==> src/rtl/riscv_fetch_queue.sv <==
// Instruction-fetch front end: owns the PC, issues word reads to a synchronous
// imem and buffers returns in a FIFO for decode. Optional macro: FETCH_BYPASS_EN.
module riscv_fetch_queue #(
  parameter int              XLEN     = 32,
  parameter int              DEPTH    = 4,
  parameter int              IMEM_AW  = 10,
  parameter logic [XLEN-1:0] RESET_PC = '0
) (
  input  logic               clock,
  input  logic               reset,
  output logic               imem_req,
  output logic [IMEM_AW-1:0] imem_addr,
  input  logic [31:0]        imem_rdata,
  input  logic               redirect_valid,
  input  logic [XLEN-1:0]    redirect_pc,
  output logic               if_valid,
  output logic [31:0]        if_instr,
  output logic [XLEN-1:0]    if_pc,
  input  logic               id_ready
);

  localparam int              PTR_W    = $clog2(DEPTH);
  localparam int              CNT_W    = PTR_W + 1;
  localparam logic [31:0]     NOP      = 32'h0000_0013;
  localparam logic [XLEN-1:0] PC_ALIGN = ~XLEN'(3);

  // Handshake: an entry leaves the queue on a rising edge where if_valid and
  // id_ready are both high and neither reset nor redirect_valid is asserted.

  logic [XLEN-1:0]  pc_q, pc_d;
  logic             inflight_q, inflight_d;
  logic [XLEN-1:0]  inflight_pc_q, inflight_pc_d;
  logic [PTR_W-1:0] head_q, head_d;
  logic [PTR_W-1:0] tail_q, tail_d;
  logic [CNT_W-1:0] count_q, count_d;
  logic [XLEN-1:0]  fifo_pc_q    [DEPTH];
  logic [31:0]      fifo_instr_q [DEPTH];

  logic             flush;
  logic [XLEN-1:0]  flush_pc;
  logic [CNT_W-1:0] occupancy;
  logic             fifo_empty;
  logic             bypass;
  logic             push;
  logic             pop;

  always_comb begin
    flush      = reset || redirect_valid;
    flush_pc   = (reset ? RESET_PC : redirect_pc) & PC_ALIGN;
    occupancy  = count_q + CNT_W'(inflight_q);
    fifo_empty = (count_q == '0);
    imem_req   = !flush && (occupancy < CNT_W'(DEPTH));
    imem_addr  = pc_q[IMEM_AW+1:2];
  end

`ifdef FETCH_BYPASS_EN
  // A return landing on an empty queue is shown to decode in the same cycle.
  assign bypass = fifo_empty && inflight_q && !flush;
`else
  assign bypass = 1'b0;
`endif

  // A bypassed return consumed by decode never enters the queue.
  assign pop  = !fifo_empty && id_ready && !flush;
  assign push = inflight_q && !flush && !(bypass && id_ready);

  always_comb begin
    pc_d          = pc_q;
    inflight_d    = inflight_q;
    inflight_pc_d = inflight_pc_q;
    head_d        = head_q;
    tail_d        = tail_q;
    count_d       = count_q;
    if (flush) begin
      pc_d       = flush_pc;
      inflight_d = 1'b0;
      head_d     = '0;
      tail_d     = '0;
      count_d    = '0;
    end else begin
      inflight_d = imem_req;
      if (imem_req) begin
        pc_d          = pc_q + XLEN'(4);
        inflight_pc_d = pc_q;
      end
      if (push) tail_d = tail_q + PTR_W'(1);
      if (pop)  head_d = head_q + PTR_W'(1);
      count_d = count_q + CNT_W'(push) - CNT_W'(pop);
    end
  end

  always_ff @(posedge clock) begin
    if (reset) begin
      pc_q          <= RESET_PC & PC_ALIGN;
      inflight_q    <= 1'b0;
      inflight_pc_q <= '0;
      head_q        <= '0;
      tail_q        <= '0;
      count_q       <= '0;
    end else begin
      pc_q          <= pc_d;
      inflight_q    <= inflight_d;
      inflight_pc_q <= inflight_pc_d;
      head_q        <= head_d;
      tail_q        <= tail_d;
      count_q       <= count_d;
    end
  end

  always_ff @(posedge clock) begin
    if (push) begin
      fifo_pc_q[tail_q]    <= inflight_pc_q;
      fifo_instr_q[tail_q] <= imem_rdata;
    end
  end

  always_comb begin
    if_valid = !fifo_empty || bypass;
    if_instr = NOP;
    if_pc    = '0;
    if (!fifo_empty) begin
      if_instr = fifo_instr_q[head_q];
      if_pc    = fifo_pc_q[head_q];
    end
`ifdef FETCH_BYPASS_EN
    else if (bypass) begin
      if_instr = imem_rdata;
      if_pc    = inflight_pc_q;
    end
`endif
  end

endmodule

==> config.mk <==
export PLATFORM = asap7
export DESIGN_NAME = riscv_fetch_queue
export DESIGN_NICKNAME = d
export VERILOG_FILES = /design/src/rtl/riscv_fetch_queue.sv
export SDC_FILE = /design/constraint.sdc
export NUM_CORES = 1
export LEC_CHECK = 0
export BUFFER_PORTS_ARGS = -buffer_cell BUFx2_ASAP7_75t_R
export CAP_MARGIN = 10
export CORE_MARGIN = 2
export CORE_UTILIZATION = 52
export CORNER = BC
export CTS_CLUSTER_SIZE = 12
export DETAILED_ROUTE_END_ITERATION = 6
export MAX_ROUTING_LAYER = M5
export PLACE_DENSITY = 0.76
export SYNTH_ARGS = -nofsm -noshare
export SYNTH_HDL_FRONTEND = slang
export SYNTH_SLANG_ARGS = --single-unit
==> constraint.sdc <==
# times in ps, capacitances in fF
create_clock -name clock -period 230 [get_ports clock]
set_clock_uncertainty 15 [all_clocks]
set_input_delay 57.5 -clock clock [delete_from_list [all_inputs] [get_ports clock]]
set_output_delay 57.5 -clock clock [all_outputs]
set_load 3 [all_outputs]
# Word level (Yosys, flattened, before mapping)
# Memories as Yosys holds them, arrays and structs flattened. A register that Yosys moved wholly into a read port is not among the register bits.
# Index checks and enable logic that the tools add are counted.
[totals]
reg_bits = 72
ramBits = 256
input_bits = 68
output_inout_bits = 76
memories = 2
[mem_list]
columns = ["memory", "depth", "word_bits", "rd", "rd_clocked_by_memory_dff", "write_ports", "line_no", "source"]
rows = [
  ["fifo_instr_q", 4, 32, 1, 1, 1, "37", "logic [31:0] fifo_instr_q [DEPTH];"],
  ["fifo_pc_q", 4, 32, 1, 1, 1, "36", "logic [XLEN-1:0] fifo_pc_q [DEPTH];"],
]
[classes]
addsub = 6
order_cmp = 1
muxes = 10
bitwise_logic = 1
reduce_logical = 11
[op_table]
columns = ["op", "n"]
rows = [
  ["$mux W32", 4],
  ["$add A32 B3 Y32 const B", 1],
  ["$mux W2", 4],
  ["$add A3 B1 Y3", 2],
  ["$add A2 B1 Y2 const B", 2],
  ["$logic_and A1 B1 Y1", 4],
  ["$logic_not A3 Y1", 1],
  ["$lt A3 B3 Y1 const B", 1],
  ["$sub A3 B1 Y3", 1],
  ["$logic_not A1 Y1", 2],
  ["$mux W1", 2],
  ["$reduce_and A2 Y1", 1],
  ["$reduce_bool A2 Y1", 1],
  ["$reduce_or A2 Y1", 1],
  ["$logic_or A1 B1 Y1", 1],
  ["$not A1 Y1", 1],
]

# Longest topological paths before layout
# Gate-level depths: netlist of the first run.
[depth]
word_depth = 6
ltp_mapped = 8
depth_no_buf = 8

# Worst setup path after synthesis of the first run
# OpenSTA, ideal clock, no wires.
[synth_timing]
kind = "input to register"
startpoint = "input port reset"
endpoint = "register count_q[2]"
setup_time_ps = 15.0
arrival_ps = 216.1
setup_slack_ps = -16.2
cell_stages = 8
n_path_buf = 1
cell_sequence = "NOR2x1 > BUFx2 > AND4x1 > INVx1 > FAx1 > XNOR2x2 > XNOR2x2 > AND2x2"
[synth_via]
elab_chain_len = 5
[synth_lines]
columns = ["element", "line_no", "source"]
rows = [
  ["start: declaration", "10", "input logic reset,"],
  ["$logic_or A1 B1 Y1", "48", "flush = reset || redirect_valid;"],
  ["$logic_not A1 Y1", "64, 65", ""],
  ["$logic_and A1 B1 Y1", "65", "assign push = inflight_q && !flush && !(bypass && id_ready);"],
  ["$add A3 B1 Y3", "88", "count_d = count_q + CNT_W'(push) - CNT_W'(pop);"],
  ["$sub A3 B1 Y3", "88", ""],
  ["end signal: assignment", "106", "count_q <= count_d;"],
  ["end: declaration", "35", "logic [CNT_W-1:0] count_q, count_d;"],
]
# Several ways; a longest one is shown, not always the timed one.
# A chain may end at the register's enable or synchronous reset.

==> results of run 1 <==
[per-stage QoR]
| step | std cells | power [mW] | cell area [um2] |
|---|---|---|---|
| 3_3_place_gp | 1990 | 3.566 | 234.8 |
| 2_1_floorplan | 1738 | 3.436 | 217.9 |
| 6_report | 2183 | 5.407 | 258.7 |
| 3_5_place_dp | 1990 | 3.580 | 234.8 |
| 4_1_cts | 2165 | 5.404 | 255.6 |
| 5_1_grt | 2183 | 5.549 | 258.7 |
[power by group through the flow]
stage | registers (mW) | logic (mW) | clock network (mW)
3_3_place_gp | 2.67 | 0.899 | 0
2_1_floorplan | 2.65 | 0.789 | 0
5_1_grt | 2.62 | 1.04 | 1.89
3_5_place_dp | 2.67 | 0.910 | 0
4_1_cts | 2.61 | 0.974 | 1.82
6_report | 2.61 | 0.990 | 1.81
[final timing paths]
path | startpoint | endpoint | slack (ps) | cells after the start
worst max-delay path | register | if_pc[20] | -90 | 6
worst max register to register | pc_q[3] | pc_q[30] | 5 | 7
worst min register to register | inflight_pc_q[31] | fifo_pc_q[1][31] | 29 | 1
worst min-delay path | redirect_pc[7] | pc_q[7] | 6 | 4
[Yosys cell counts, drive strengths merged]
cell type / n / area share (%)
OR4: 11 / 0.52
AO21: 146 / 5.9
TIELO: 1 / 0.020
AOI21: 30 / 1.6
FA: 1 / 0.094
OR2: 9 / 0.36
DFFHQN: 318 / 43
OAI22: 1 / 0.067
OR3: 43 / 1.8
XNOR2: 13 / 0.96
AO22: 1 / 0.060
AND4: 8 / 0.37
NAND2: 238 / 9.6
OAI21: 6 / 0.32
OA21: 163 / 7.6
NOR3: 4 / 0.29
AO33: 1 / 0.067
AND3: 28 / 1.1
AO221: 5 / 0.33
XOR2: 5 / 0.37
OR5: 4 / 0.21
OA211: 161 / 8.6
AO32: 5 / 0.27
BUF: 158 / 5.4
INV: 185 / 3.7
NOR2: 80 / 3.2
AND5: 1 / 0.054
OA31: 1 / 0.10
AND2: 109 / 4.4
AOI22: 1 / 0.067
[per-layer routing]
layer  GRT usage (%)  vias to the layer above
M6                 -                        0
M7                 -                        -
M5             2.051                        0
M1                 -                     6264
M2             20.97                     8222
M4             2.582                      108
M3             17.77                      722
[kinds of logic after synthesis]
group	count (synthesis)	share of synthesized area, %
AND/OR/NAND/NOR	535	21.87
AO/OA/AOI/OAI	521	25.02
buffers and inverters	343	9.085
flip-flops	318	42.58
XOR/XNOR	18	1.326
adder cells (fa/ha/maj)	1	0.09373
other	1	0.02009
[worst reg2reg max path, delay by kind of cell, from the launching register on]
family | cells | stage delay [ps]
and+or+nand+nor | 3 | 94
DFF | 1 | 43
buffers and inverters | 2 | 35
AOI/OAI and AO/OA | 2 | 27
[final cells by class]
cell class | instances | share of cell area, %
Clock inverter | 2 | 0.07326
Inverter | 185 | 3.201
Multi-Input combinational cell | 1075 | 40.77
Sequential cell | 318 | 35.85
Tie cell | 2 | 0.03381
Timing Repair Buffer | 386 | 14.63
Tap cell | 150 | 1.691
Clock buffer | 65 | 3.753
[flip-flops by register name (all words and copies together) (netlist names), named ones only]
name,count
fifo_instr_q,128
count_q,3
pc_q,30
fifo_pc_q,120
tail_q,2
head_q,2
inflight_pc_q,30
inflight_q,1
[timing repair]
action,in CTS,in global routing
pin swaps,1,6
gates cloned,1,2
endpoints found under the setup margin,69,76
resized for setup,73,43
setup buffers,6,9
endpoints found under the hold margin,153,7
hold buffers,101,7
==> summary.md, run 1 <==
| Metric | Value |
|---|---|
| DRC viols | `0` |
| WL/cell | `2.054 um` |
| Ant diodes | `0` |
| Share of cells above drive strength 1 | `46.29%` |
| Hpwl dp | `3088 um` |
| Clock Tree Buf Depth | `3` |
| Synthesis-to-layout area growth | `18.81%` |
| GRT Total Usage | `11.60%` |
| Endpoint class of the critical path | `output port` |
| Cell mode on critical path | `BUFx12f` |
| First-pass DRT Iterations | `4` |
| Initial drt markers | `398` |
| Clk slew on worst S/H paths | `12 ps` |
| CP Buf/Inv Count | `3` |
| Final hold viol count | `0` |
| Fmax | `3.124 GHz` |
| Minimum hold slack | `6.406 ps` |
| YS warnings | `1` |
| Worst-Skew Late Latency | `75 ps` |
| PortBufs | `139` |
| Number of placement rows | `75` |
| M3 Wirelength | `2120 um` |
| Max_cap viols | `0` |
| Final Setup Violations | `64` |
| Synth cell types | `35` |
| Die area | `598.5 um2` |
| Clock Power Share | `33.4%` |
| Cell at the slowest stage of the critical path | `DFFHQNx3` |
| Initial Util | `52.68%` |
| TritonCTS Sinks | `318` |
| Synthesized instance count | `1,737` |
| Comb pwr share | `18.3%` |
| Crit-path cells | `BUFx12f, BUFx12f, NAND2x1, OA211x2, OA21x2, BUFx6f` |
| Fin crit share | `139.2%` |
| Detailed Route WL | `4484 um` |
| Outcome | `finished with violations` |
| CP Data Arrival Time | `248 ps` |
| Final WS setup | `-90.11 ps` |
| Post-route ant nets | `0` |
| H-tree levels | `2` |
| First-pass GRT wire length | `7061 um` |
| Grt ovf | `0` |
| Minimum clock period | `320.1 ps` |
| Switching Fraction | `24.38%` |
| Leakage | `191.6 nW` |
| Vias per cell | `7.016` |
| Worst Path Required | `158 ps` |
| Total number of vias | `15,316` |
| Register area | `92.76 um2` |
| Filler instances | `1,995` |
| Post-layout util | `62.59%` |
| Worst-margin pin slew | `64.05 ps` |
| RSZ-0062 raised after global routing | `yes` |
| CP delay by family, top | `buffers and inverters` |
| Crit path max fanout | `19` |
| Violated checks | `setup timing` |
| Commonest non-fill, non-tap cell in the layout | `DFFHQNx1` |
| WS Path Type | `register to output port` |
| Setup TNS | `-5245 ps` |
| IO Count | `144` |
| WL M2 | `1795 um` |
| Sequential-to-total area share from yosys stat | `42.58%` |
| Synth Area per Inst | `0.1254 um2` |
| Top Metal Used | `M5` |
| Die W | `24.46 um` |
| Slowest stage delay, CP | `51 ps` |
| Synthesized cell area | `217.8 um2` |
| CTS tree | `built` |
| Die Y | `24.46 um` |
| CTS Root Cell | `BUFx4` |
| Min-Delay Path Class | `primary input to register` |
| Register share of total power | `48.3%` |
| Post-place setup slack | `-7.691 ps` |
| NetSw | `1.318 mW` |
| Vias in the first global route | `14,142` |
| CP startpoint kind | `register` |
| GP Congestion | `0.5886` |
| Most frequent cells in the layout | `DFFHQNx1, NAND2x1, BUFx2, INVx1, OA21x2` |
| Design internal power | `4.089 mW` |
| Final net count | `2,076` |
| Area of the multi-input gates | `105.5 um2` |
| Num CTS Buffers | `39` |
| Pwr Density | `20,900 mW/mm2` |
| Slew Viols, Final | `0` |
| Largest net degree at the start of global routing | `43` |
| Seq cells post-synth | `318` |
| Placeable Area | `413.3 um2` |
| Routed wl M4 | `439 um` |
| Rel. slew slack | `79.98%` |
| Peak supply drop | `7.179 mV` |
Power figures use the tool's default switching activity.
==> run 2: changes to the inputs <==
BUFFER_PORTS_ARGS = -buffer_cell BUFx4_ASAP7_75t_R   (was -buffer_cell BUFx2_ASAP7_75t_R)
==> summary.md, run 2 (synthesis results as in run 1) <==
| Metric | Value |
|---|---|
| Synthesis-to-layout area growth | `20.72%` |
| Total number of vias | `15,381 (+0.42%)` |
| Worst-margin pin slew | `53.85 ps (-10.20 ps)` |
| Placeable Area | `413.3 um2 (unchanged)` |
| WS Path Type | `register to output port` |
| Filler instances | `1,985 (-0.50%)` |
| CTS tree | `built` |
| IO Count | `144 (unchanged)` |
| Vias in the first global route | `14,252 (+0.78%)` |
| Commonest non-fill, non-tap cell in the layout | `DFFHQNx1` |
| Share of cells above drive strength 1 | `46.78% (+0.49 points)` |
| Post-place setup slack | `-12.37 ps (-4.678 ps)` |
| Fmax | `3.129 GHz (+0.17%)` |
| Most frequent cells in the layout | `DFFHQNx1, NAND2x1, INVx1, OA21x2, OA211x2` |
| Die W | `24.46 um (unchanged)` |
| Crit path max fanout | `8 (-11)` |
| Largest net degree at the start of global routing | `43 (unchanged)` |
| Hpwl dp | `3080 um (-0.23%)` |
| CP Data Arrival Time | `247 ps (about the same)` |
| Rel. slew slack | `83.17% (+3.2 points)` |
| Regs by FF count | `fifo_instr_q: 128 flops, fifo_pc_q: 120 flops` |
| RSZ-0062 raised after global routing | `yes` |
| Slew Viols, Final | `0 (unchanged)` |
| Endpoint class of the critical path | `output port` |
| Vias per cell | `6.998 (-0.26%)` |
| CP startpoint kind | `register` |
| Post-route ant nets | `0 (unchanged)` |
| Fin crit share | `138.9% (-0.24 points)` |
| Max FFs per register | `128 (unchanged)` |
| Max_cap viols | `0 (unchanged)` |
| Final Setup Violations | `70 (+9.4%)` |
| Flop2flop setup slack | `-6 ps (-12 ps)` |
| Outcome | `finished with violations` |
| GP Congestion | `0.5967 (+1.4%)` |
| Dpl cell area | `239.4 um2 (+2.0%)` |
| WL/cell | `2.057 um (+0.14%)` |
| Clk slew on worst S/H paths | `12 ps (about the same)` |
| Violated checks | `setup timing` |
| DRC viols | `0 (unchanged)` |
| H-tree levels | `2 (unchanged)` |
| Detailed Route WL | `4521 um (+0.83%)` |
| Num CTS Buffers | `38 (-2.6%)` |
| Total power | `5.399 mW (-0.15%)` |
| Initial drt markers | `356 (-11%)` |
| Final hold viol count | `0 (unchanged)` |
| TritonCTS Sinks | `318 (unchanged)` |
| Peak supply drop | `7.380 mV (+2.8%)` |
| PortBufs | `139 (unchanged)` |
| Die area | `598.5 um2 (unchanged)` |
| Final instance area | `262.9 um2 (+1.6%)` |
| Worst-Skew Late Latency | `75 ps (about the same)` |
| Die Y | `24.46 um (unchanged)` |
| Final WS setup | `-89.57 ps (+0.5456 ps)` |
| Minimum hold slack | `6.042 ps (-0.3640 ps)` |
| Minimum clock period | `319.6 ps (-0.5456 ps)` |
| Worst Path Required | `158 ps (about the same)` |
| Clock Tree Buf Depth | `3 (unchanged)` |
| GRT Total Usage | `11.66% (+0.054 points)` |
| Grt ovf | `0 (unchanged)` |
| Pwr Density | `20,540 mW/mm2 (-1.7%)` |
| Register area | `92.76 um2 (unchanged)` |
| Ant diodes | `0 (unchanged)` |
| Final net count | `2,089 (+0.63%)` |
| First-pass DRT Iterations | `4 (unchanged)` |
| First-pass GRT wire length | `7110 um (+0.69%)` |
| Biggest register | `fifo_instr_q` |
| CTS Root Cell | `BUFx4` |
| Initial Util | `52.68% (unchanged)` |
| Number of placement rows | `75 (unchanged)` |
| Area of the multi-input gates | `105.5 um2 (about the same)` |
| Min-Delay Path Class | `primary input to register` |
| Leakage | `196.6 nW (+2.6%)` |
-- run 2: changes by cell type in the layout (fill, tap and decap cells not counted), moves of 2 or more --
cell / delta
BUFx8: -2
BUFx4: +118
BUFx6f: -9
BUFx3: +18
BUFx2: -111
-- run 2: worst max-delay path, stage by stage, from the launching register on --
cell and delay, ps:
DFFHQNx3 57, BUFx6f 23, BUFx6f 19, NAND2x1 6, OA211x2 25, OA21x2 18, BUFx4 20
-- run 2: path summary, 6_finish.rpt --
kind	end	cells past startpoint	from
setup / recovery	if_pc[13]	6	register
hold / removal	pc_q[28]	3	redirect_pc[28]
setup reg to reg	pc_q[6]	8	count_q[1]
hold reg to reg	fifo_pc_q[1][31]	1	inflight_pc_q[31]
-- run 2: metrics by stage --
stage,cells,TNS [ps],utilization [%]
after floorplan,1738,-3.242,-
after global placement,1994,-738.4,57.92
after detailed placement,1994,-867.7,57.92
after CTS,2174,-5502,62.85
after global routing,2198,-6039,63.60
final,2198,-5334,63.60
-- run 2: repair_timing --
action                                 4_1_cts  5_1_grt
gates resized for setup                     62       31
endpoints found under the hold margin      150        3
pin swaps                                   12       16
hold buffers                                90        3
setup endpoints to repair                   73       97
gates cloned                                 1        3
setup buffers                               23       20
-- run 2: cell type report --
| type | instances | area share [%] |
|---|---|---|
| clock buffer | 66 | 3.622 |
| clock inverter | 2 | 0.05546 |
| inverter | 185 | 3.167 |
| multi-input combinational | 1075 | 40.15 |
| sequential | 318 | 35.28 |
| tap | 150 | 1.664 |
| tie | 2 | 0.03328 |
| timing repair buffer | 400 | 16.03 |
-- run 2: routing by layer --
| metal | wire length [um] | vias to the layer above | global-route usage (%) | share of wire (%) |
|---|---|---|---|---|
| M7 | 0 | - | - | 0 |
| M6 | 0 | 0 | - | 0 |
| M5 | 126 | 0 | 2.118 | 2.8 |
| M4 | 433 | 109 | 2.517 | 9.6 |
| M3 | 2174 | 736 | 18.08 | 48 |
| M2 | 1786 | 8244 | 20.80 | 40 |
| M1 | - | 6292 | - | - |
-- run 2: report_power, final --
group | total [mW] | internal [mW] | switching, mW | leakage (nW)
sequential | 2.61 | 2.43 | 0.181 | 48.8
clock | 1.77 | 1.02 | 0.757 | 8.03
combinational | 1.02 | 0.648 | 0.371 | 140
==> run 3: changes to the inputs <==
CORE_ASPECT_RATIO = 0.6   (was not set)
PLACE_DENSITY = not set   (was 0.76)
PLACE_DENSITY_LB_ADDON = 0.25   (was not set)
SKIP_LAST_GASP = 1   (was not set)
==> summary.md, run 3 (synthesis results as in run 1) <==
| Metric | Value |
|---|---|
| Fmax | `3.093 GHz (-1.2%)` |
| Placeable Area | `412.7 um2 (-0.16%)` |
| Leakage | `196.3 nW (-0.16%)` |
| Pwr Density | `21,710 mW/mm2 (+5.7%)` |
| Vias per cell | `7.297 (+4.3%)` |
| CP Data Arrival Time | `251 ps (+4 ps)` |
| Final Setup Violations | `84 (+20%)` |
| Total number of vias | `15,725 (+2.2%)` |
| Filler instances | `2,053 (+3.4%)` |
| Post-layout util | `63.40% (-0.20 points)` |
| Placed insts | `1,978 (-0.80%)` |
| Final net count | `2,067 (-1.1%)` |
| CP startpoint kind | `register` |
| PortBufs | `139 (unchanged)` |
| Rel. slew slack | `82.16% (-1.0 points)` |
| Final hold viol count | `0 (unchanged)` |
| IO Count | `144 (unchanged)` |
| Ant diodes | `0 (unchanged)` |
| Slew Viols, Final | `0 (unchanged)` |
| Worst Path Required | `158 ps (about the same)` |
| Fin crit share | `140.6% (+1.6 points)` |
| Clock Tree Buf Depth | `3 (unchanged)` |
| First-pass DRT Iterations | `4 (unchanged)` |
| Regs by FF count | `fifo_instr_q: 128 flops, fifo_pc_q: 120 flops` |
| Commonest non-fill, non-tap cell in the layout | `DFFHQNx1` |
| Worst-Skew Late Latency | `77 ps (+2 ps)` |
| Register area | `92.76 um2 (unchanged)` |
| Die Y | `19.85 um (-19%)` |
| Die area | `603.8 um2 (+0.90%)` |
| Initial Util | `52.77% (+0.086 points)` |
| Cell at the slowest stage of the critical path | `DFFHQNx3` |
| Largest net degree at the start of global routing | `34 (-21%)` |
| Slowest stage delay, CP | `51 ps (-6 ps)` |
| Endpoint class of the critical path | `output port` |
| Post-route ant nets | `0 (unchanged)` |
| First-pass GRT wire length | `7229 um (+1.7%)` |
| Num CTS Buffers | `30 (-21%)` |
| WS Path Type | `register to output port` |
| Peak supply drop | `9.738 mV (+32%)` |
| Initial drt markers | `395 (+11%)` |
| GP Congestion | `0.6124 (+2.6%)` |
| CTS tree | `built` |
| Number of placement rows | `58 (-23%)` |
| GRT Total Usage | `11.69% (+0.038 points)` |
| Minimum clock period | `323.3 ps (+3.727 ps)` |
| RSZ-0062 raised after global routing | `yes` |
| Die W | `30.42 um (+24%)` |
| DRC viols | `0 (unchanged)` |
| Grt ovf | `0 (unchanged)` |
| H-tree levels | `1 (-1)` |
| Biggest register | `fifo_instr_q` |
| CTS Root Cell | `BUFx8` |
| Dpl cell area | `237.3 um2 (-0.87%)` |
| Area of the multi-input gates | `105.5 um2 (unchanged)` |
| Detailed Route WL | `4699 um (+3.9%)` |
| CP Buf/Inv Count | `4 (+1)` |
| Violated checks | `setup timing` |
| Min-Delay Path Class | `primary input to register` |
| Setup TNS | `-5560 ps (-226.1 ps)` |
| Vias in the first global route | `14,468 (+1.5%)` |
| Crit path max fanout | `14 (+6)` |
| WL/cell | `2.181 um (+6.0%)` |
| Synthesis-to-layout area growth | `20.14%` |
| Final cell count without fillers | `2,155 (-2.0%)` |
| Share of cells above drive strength 1 | `45.64% (-1.1 points)` |
| Total power | `5.680 mW (+5.2%)` |
| Outcome | `finished with violations` |
| TritonCTS Sinks | `318 (unchanged)` |
| Max_cap viols | `0 (unchanged)` |
| Final WS setup | `-93.29 ps (-3.728 ps)` |
| Max FFs per register | `128 (unchanged)` |
| CP delay by family, top | `buffers and inverters` |
| Crit-path cells | `BUFx3, BUFx12f, BUFx6f, NAND2x1, OA211x2, OA21x2, BUFx4` |
| Most frequent cells in the layout | `DFFHQNx1, NAND2x1, INVx1, OA21x2, OA211x2` |
| Final instance area | `261.6 um2 (-0.48%)` |
| Clk slew on worst S/H paths | `10 ps (-2 ps)` |
| Worst-margin pin slew | `57.10 ps (+3.247 ps)` |
| Hpwl dp | `3138 um (+1.9%)` |
-- run 3: changes by cell type in the layout (fill, tap and decap cells not counted), moves of 2 or more --
cell,change
BUFx4,+12
BUFx6f,-27
INVx3,-3
INVx1,+2
BUFx12,-3
BUFx4f,-8
BUFx16f,+28
BUFx3,-10
BUFx8,-30
BUFx2,-4
BUFx12f,+6
BUFx24,-2
-- run 3: worst paths after layout --
check | startpoint | end | slack, ps | depth (start not counted)
min | redirect_pc[9] | pc_q[9] | 2 | 4
min reg2reg | inflight_pc_q[20] | fifo_pc_q[1][20] | 30 | 1
max reg2reg | count_q[0] | pc_q[14] | -12 | 8
max | register | if_pc[16] | -93 | 7
-- run 3: where the power goes --
part | total (mW) | internal [mW] | switching [mW]
logic | 1.01 | 0.638 | 0.370
registers | 2.61 | 2.43 | 0.181
clock network | 2.06 | 1.24 | 0.818
-- run 3: worst min-delay path: cells and delay by family --
family	cells	cell delay, ps
and+or+nand+nor	1	8
AOI/OAI and AO/OA	1	19
buffers and inverters	2	21
-- run 3: final cells by class --
type / instances / area share, %
multi-input cells: 1075 / 40.34
repair buffers: 386 / 15.39
inverters: 185 / 3.171
flip-flops and latches: 318 / 35.45
clock buffers: 42 / 3.940
well taps: 146 / 1.627
tie cells: 2 / 0.03344
clock inverters: 1 / 0.03901
-- run 3: repair_timing --
item / in CTS / in global routing
endpoints found under the hold margin: 149 / 1
hold buffers: 94 / 1
setup buffers: 17 / 14
gates resized for setup: 40 / 37
cloned: 4 / 7
pin swaps: 5 / 32
endpoints found under the setup margin: 78 / 101
-- run 3: stage by stage --
step	setup WS, ps	hold WS [ps]
global placement	-12.80	29.93
detailed placement	-13.92	29.80
finish	-93.29	2.348
global route	-101.1	0.07522
floorplan	-2.494	27.36
CTS	-88.49	1.037
-- run 3: metal layers --
layer / routed length, um / track usage (%)
M7: 0 / -
M6: 0 / -
M5: 197 / 2.104
M4: 435 / 1.912
M3: 2161 / 17.87
M2: 1905 / 21.77
